## src/rtl/pe_pkg.sv

```systemverilog
// Shared types and helpers for the multi-lane MAC processing element.
// Holds the control FSM state type and a width-parameterised saturation helper.
package pe_pkg;

  typedef enum logic [1:0] {
    ST_IDLE   = 2'd0,
    ST_ACCUM  = 2'd1,
    ST_OUTPUT = 2'd2
  } pe_state_t;

  localparam int SAT_MAX_W = 64;

  typedef struct packed {
    logic signed [SAT_MAX_W-1:0] value;
    logic                        clipped;
  } sat_result_t;

  // Clamp a sign-extended value into the signed range of out_w bits.
  function automatic sat_result_t saturate(input logic signed [SAT_MAX_W-1:0] value,
                                           input int unsigned                 out_w);
    logic signed [SAT_MAX_W-1:0] v_max;
    logic signed [SAT_MAX_W-1:0] v_min;
    sat_result_t                 res;
    v_max = (SAT_MAX_W'(1) <<< (out_w - 1)) - SAT_MAX_W'(1);
    v_min = -v_max - SAT_MAX_W'(1);
    if (value > v_max) begin
      res.value   = v_max;
      res.clipped = 1'b1;
    end else if (value < v_min) begin
      res.value   = v_min;
      res.clipped = 1'b1;
    end else begin
      res.value   = value;
      res.clipped = 1'b0;
    end
    return res;
  endfunction

endpackage

```

## src/rtl/pe_lane_dot.sv

```systemverilog
// Combinational per-beat dot product: sums LANES signed products of W-bit operands,
// sign-extended to the accumulator width.
module pe_lane_dot
  import pe_pkg::*;
#(
  parameter int W         = 8,
  parameter int LANES     = 4,
  parameter int ACC_WIDTH = 21
) (
  input  logic [W*LANES-1:0]          i_a_flat,
  input  logic [W*LANES-1:0]          i_b_flat,
  output logic signed [ACC_WIDTH-1:0] o_dot
);

  localparam int PW = 2 * W;

  logic signed [PW-1:0] w_prod [LANES];

  for (genvar gi = 0; gi < LANES; gi++) begin : g_lane
    logic signed [PW-1:0] w_a_ext;
    logic signed [PW-1:0] w_b_ext;
    assign w_a_ext     = PW'($signed(i_a_flat[gi*W +: W]));
    assign w_b_ext     = PW'($signed(i_b_flat[gi*W +: W]));
    assign w_prod[gi]  = w_a_ext * w_b_ext;
  end

  always_comb begin
    o_dot = '0;
    for (int i = 0; i < LANES; i++) begin
      o_dot = o_dot + ACC_WIDTH'(w_prod[i]);
    end
  end

endmodule

```

## src/rtl/pe_multilane_mac.sv

```systemverilog
// Multi-lane MAC processing element: captures one operand set, accumulates LANES
// products per cycle, adds bias, optional ReLU, saturates, and holds the result until taken.
module pe_multilane_mac
  import pe_pkg::*;
#(
  parameter int VECTOR_LENGTH = 16,
  parameter int W             = 8,
  parameter int LANES         = 4,
  parameter int ACC_WIDTH     = 2*W + $clog2(VECTOR_LENGTH) + 1,
  parameter int BIAS_WIDTH    = 8,
  parameter int OUT_WIDTH     = 16
) (
  input  logic                          clk,
  input  logic                          reset,
  input  logic                          start_valid,
  output logic                          start_ready,
  input  logic [W*VECTOR_LENGTH-1:0]    in_vector_flat,
  input  logic [W*VECTOR_LENGTH-1:0]    weight_row_flat,
  input  logic signed [BIAS_WIDTH-1:0]  bias,
  input  logic                          relu_en,
  output logic signed [OUT_WIDTH-1:0]   result,
  output logic                          sat,
  output logic                          result_valid,
  input  logic                          result_ready,
  output logic                          busy
);

  localparam int BEATS   = VECTOR_LENGTH / LANES;
  localparam int BEAT_W  = $clog2(BEATS + 1);
  localparam int SLICE_W = W * LANES;

  pe_state_t                    r_state;
  pe_state_t                    w_state_next;
  logic [W*VECTOR_LENGTH-1:0]   r_vec;
  logic [W*VECTOR_LENGTH-1:0]   r_wgt;
  logic signed [BIAS_WIDTH-1:0] r_bias;
  logic                         r_relu;
  logic signed [ACC_WIDTH-1:0]  r_acc;
  logic [BEAT_W-1:0]            r_beat;
  logic signed [OUT_WIDTH-1:0]  r_result;
  logic                         r_sat;

  logic                         w_accept;
  logic                         w_final;
  logic [BEAT_W-1:0]            w_beat_idx;
  logic [SLICE_W-1:0]           w_vec_slice;
  logic [SLICE_W-1:0]           w_wgt_slice;
  logic signed [ACC_WIDTH-1:0]  w_lane_sum;
  logic signed [ACC_WIDTH-1:0]  w_bias_ext;
  logic signed [ACC_WIDTH-1:0]  w_biased;
  logic signed [ACC_WIDTH-1:0]  w_post_relu;
  sat_result_t                  w_sat;

  // The beat counter runs one past the last beat; that extra ACCUM cycle finalises.
  assign w_final     = (r_state == ST_ACCUM) && (r_beat == BEAT_W'(BEATS));
  assign w_beat_idx  = w_final ? '0 : r_beat;
  assign w_vec_slice = r_vec[w_beat_idx*SLICE_W +: SLICE_W];
  assign w_wgt_slice = r_wgt[w_beat_idx*SLICE_W +: SLICE_W];

  pe_lane_dot #(
    .W         (W),
    .LANES     (LANES),
    .ACC_WIDTH (ACC_WIDTH)
  ) u_lane_dot (
    .i_a_flat (w_vec_slice),
    .i_b_flat (w_wgt_slice),
    .o_dot    (w_lane_sum)
  );

  assign w_bias_ext  = ACC_WIDTH'(r_bias);
  assign w_biased    = r_acc + w_bias_ext;
  assign w_post_relu = (r_relu && (w_biased < 0)) ? '0 : w_biased;
  assign w_sat       = saturate(SAT_MAX_W'(w_post_relu), OUT_WIDTH);

  always_ff @(posedge clk) begin
    if (reset) begin
      r_state <= ST_IDLE;
    end else begin
      r_state <= w_state_next;
    end
  end

  always_comb begin
    w_state_next = r_state;
    start_ready  = 1'b0;
    busy         = 1'b0;
    result_valid = 1'b0;
    case (r_state)
      ST_IDLE: begin
        start_ready = 1'b1;
        if (start_valid) w_state_next = ST_ACCUM;
      end
      ST_ACCUM: begin
        busy = 1'b1;
        if (w_final) w_state_next = ST_OUTPUT;
      end
      ST_OUTPUT: begin
        busy         = 1'b1;
        result_valid = 1'b1;
        if (result_ready) w_state_next = ST_IDLE;
      end
      default: w_state_next = ST_IDLE;
    endcase
  end

  assign w_accept = start_ready && start_valid;

  always_ff @(posedge clk) begin
    if (reset) begin
      r_vec    <= '0;
      r_wgt    <= '0;
      r_bias   <= '0;
      r_relu   <= 1'b0;
      r_acc    <= '0;
      r_beat   <= '0;
      r_result <= '0;
      r_sat    <= 1'b0;
    end else if (w_accept) begin
      r_vec  <= in_vector_flat;
      r_wgt  <= weight_row_flat;
      r_bias <= bias;
      r_relu <= relu_en;
      r_acc  <= '0;
      r_beat <= '0;
    end else if (r_state == ST_ACCUM) begin
      if (w_final) begin
        r_result <= w_sat.value[OUT_WIDTH-1:0];
        r_sat    <= w_sat.clipped;
      end else begin
        r_acc  <= r_acc + w_lane_sum;
        r_beat <= r_beat + 1'b1;
      end
    end
  end

  assign result = r_result;
  assign sat    = r_sat;

endmodule

```

## config.mk

```make
export PLATFORM = asap7
export DESIGN_NAME = pe_multilane_mac
export DESIGN_NICKNAME = d
export VERILOG_FILES = /design/src/rtl/pe_pkg.sv /design/src/rtl/pe_lane_dot.sv /design/src/rtl/pe_multilane_mac.sv
export SDC_FILE = /design/constraint.sdc
export NUM_CORES = 2
export LEC_CHECK = 0
export BUFFER_PORTS_ARGS = -buffer_cell BUFx2_ASAP7_75t_R
export CORE_ASPECT_RATIO = 1.5
export CORE_UTILIZATION = 61
export CORNER = BC
export DETAILED_ROUTE_END_ITERATION = 16
export PLACE_DENSITY = 0.83
export SLEW_MARGIN = 25
export SYNTH_ARGS = -nofsm -noshare
export SYNTH_HDL_FRONTEND = slang
export SYNTH_SLANG_ARGS = --single-unit
```

## constraint.sdc

```tcl
# times in ps, capacitances in fF
create_clock -name clk -period 1310 [get_ports clk]
set_input_delay 65.5 -clock clk [delete_from_list [all_inputs] [get_ports clk]]
set_output_delay 65.5 -clock clk [all_outputs]
set_load 1 [all_outputs]
```

==> flow_summary.yaml <==
cells_and_area:
  area_growth_syn_to_layout_pct: 4.82
  total_area_of_multi_input_combinational_cells_sq_um: 262
  layout_common_cells: "INVx1_ASAP7_75t_R, OA211x2_ASAP7_75t_R, NAND2x1_ASAP7_75t_R, DFFHQNx1_ASAP7_75t_R, BUFx2_ASAP7_75t_R"
  fin_nets: 3992
  fillerInstances: 3362
  most_common_cell_after_layout_fill_and_taps_aside: "INVx1_ASAP7_75t_R"
  final_cell_area_sq_um: 417
  insertedDiodeCount: 0
  regArea_sq_um: 89.8
  drive_gt1_frac: 0.380
sta:
  skew_ps: 8.79
  grt_setup_unrepaired: "false"
  final.setup.tns_ps: 0
  period_share: 0.873
  max_slew.worst_pin.slew_ps: 284
  maxClockFrequency_ghz: 0.875
  slew_headroom: 0.113
  hold_viol: 0
  finalSetupViolCount: 0
  final_max_slew_viol_count: 0
  period_needed_ps: 1143
synth:
  syn-mean-instance-area_sq_um: 0.119
  synth.yosys.warnings: 1
  yosysUniqueCellTypes: 48
  netlist_area_sq_um: 398
  dominantRegCellSynth: "DFFHQNx1_ASAP7_75t_R"
  asyncSetResetFlopFracSynth: 0
  synth_sequential_area_ratio: 0.226
  synth_cells: 3353
  syn-num-nets: 3900
  postSynthRegisterBits: 308
floorplanning:
  fp.dieW_um: 22.9
  fp.coreArea_sq_um: 646
  io-pin-count: 289
  initial_utilization: 0.617
  placementRows: 115
  die_height_um: 33.3
  floorplan.die_area_sq_um: 761
min_path:
  hp-class: "input pin to flip-flop"
clock_tree:
  resize_count_post_cts: 0
  cts-buffers-inserted: 17
  clock_tree_from_tritoncts: "built"
  cts.path.max_buffers: 3
  path_clk_slew_ps: 16
  clock_network_latency_to_the_later_pin_of_the_worst_skew_pair_ps: 70
  clk_root_buffer_cell: "BUFx8_ASAP7_75t_R"
  cts_hold_buffers: 0
  setup_bufs_post_cts: 0
  count_of_clock_tree_sinks: 308
  h-tree-depth: 1
route:
  finalWirelength_um: 8790
  antenna_violating_nets_post_route: 0
  number_of_iterations_in_the_first_detailed_routing_pass: 4
  detail_route.wl_per_cell_um: 2.38
  dr_vias_cell: 7.61
  initialDrtViolationCount: 963
  detail_route.drc_violations: 0
  num_vias: 28100
placement:
  place_congestion: 0.644
  io_buffer_count: 288
  placed_cell_area_sq_um: 410
  place.detailed.hpwl_um: 7170
power_and_ir_drop:
  worst_ir_drop_on_vdd_uv: 11300
  power_leakage_nw: 294
  cellPowerDensity_nw_per_um2: 9520
status:
  outcome: "complete, no violations"
critical_path:
  critPathLaunchType: "flip-flop"
  worst-r2r-setup-slack_ps: 167
  required_time_of_the_worst_setup_path_ps: 1375
  cp_common_cell: "FAx1_ASAP7_75t_R"
  cp_max_fo: 53
  worst-setup-path-type: "flip-flop to flip-flop"
  timing.critical_path.arrival_ps: 1208
  endpoint_kind: "flip-flop"
  crit_slowest_cell: "DFFHQNx3_ASAP7_75t_R"
  crit_path_max_incr_delay_ps: 92
global_route:
  grt_usage: 0.138
  grt_pass1_wl_um: 13600
  grt_max_degree: 170
  globalRoute.totalOverflow: 0
  number_of_global_route_vias_before_repair: 26400
run:
  timing.max_cap.violations: 0
[through the flow]
stage | cells | power [W] | util | setup slack (ps) | hold WS [ps]
floorplan | 3353 | 0.00350 | - | 146 | 40.7
global placement | 3656 | 0.00368 | 0.635 | 208 | 42.3
detailed placement | 3656 | 0.00371 | 0.635 | 187 | 42.1
CTS | 3686 | 0.00398 | 0.646 | 182 | 7.34
global route | 3686 | 0.00412 | 0.646 | 130 | 6.12
finish | 3686 | 0.00397 | 0.646 | 167 | 11.2
[cell usage after synthesis (22+ instances only)]
| cell type | instances | area share |
|---|---|---|
| OR2x2_ASAP7_75t_R | 162 | 0.036 |
| AND2x2_ASAP7_75t_R | 123 | 0.027 |
| OR3x1_ASAP7_75t_R | 31 | 0.0068 |
| MAJx2_ASAP7_75t_R | 36 | 0.012 |
| NAND2x1_ASAP7_75t_R | 314 | 0.069 |
| BUFx3_ASAP7_75t_R | 22 | 0.0048 |
| OA211x2_ASAP7_75t_R | 355 | 0.10 |
| AO21x1_ASAP7_75t_R | 131 | 0.029 |
| NOR2x1_ASAP7_75t_R | 98 | 0.022 |
| INVx1_ASAP7_75t_R | 634 | 0.070 |
| FAx1_ASAP7_75t_R | 278 | 0.14 |
| AOI21x1_ASAP7_75t_R | 24 | 0.0070 |
| OA21x2_ASAP7_75t_R | 52 | 0.013 |
| DFFHQNx1_ASAP7_75t_R | 308 | 0.23 |
| XNOR2x2_ASAP7_75t_R | 143 | 0.058 |
| AND3x1_ASAP7_75t_R | 198 | 0.044 |
| BUFx2_ASAP7_75t_R | 207 | 0.038 |
| XOR2x2_ASAP7_75t_R | 63 | 0.025 |
[report_power, final]
group          leakage [nW]  total [W]  internal (W)  switching [W]
registers              49.8   0.000422      0.000396      0.0000259
logic                   237    0.00327       0.00163        0.00164
clock network          7.08   0.000278      0.000145       0.000133
total                   294    0.00397       0.00217        0.00180
[path summary, 6_finish.rpt]
| kind | startpoint | endpoint | cells past startpoint |
|---|---|---|---|
| max | r_beat[1] | r_acc[19] | 39 |
| min | in_vector_flat[106] | r_vec[106] | 2 |
| max reg2reg | r_beat[1] | r_acc[19] | 39 |
| min reg2reg | sat | sat | 1 |
[cell type report]
cell class / count / share of cell area
Multi-Input combinational cell: 2173 / 0.628
Tap cell: 230 / 0.0161
Clock buffer: 25 / 0.0158
Timing Repair Buffer: 310 / 0.0556
Clock inverter: 5 / 0.00259
Inverter: 635 / 0.0667
Sequential cell: 308 / 0.215
[state kept, by name, indices dropped and copies added (netlist names), 2 cells and up]
signal	cells
r_vec	128
r_wgt	128
r_acc	21
result	16
r_bias	8
r_beat	3
r_state	2
[cell families after synthesis]
| kind of cell | after synthesis | share of synthesized area |
|---|---|---|
| adder cells (fa/ha/maj) | 314 | 0.154 |
| XOR/XNOR | 212 | 0.0856 |
| buffers and inverters | 872 | 0.116 |
| flip-flops | 308 | 0.226 |
| AO/OA/AOI/OAI | 655 | 0.193 |
| AND/OR/NAND/NOR | 992 | 0.225 |
[worst max-delay path: cells and delay by family, from the launching register on]
family,cells,cell delay [ps]
adder cells (fa/ha/maj),11,374
AND/OR/NAND/NOR,10,249
AO/OA/AOI/OAI,10,224
buffers and inverters,8,150
flip-flops,1,92
[layer usage]
metal,wire [um],GRT usage
M6,5,0.000647
M7,14,0.00190
M3,4720,0.309
M2,2580,0.276
M4,933,0.0274
M5,538,0.0522
(Power assumes the default switching activity.)
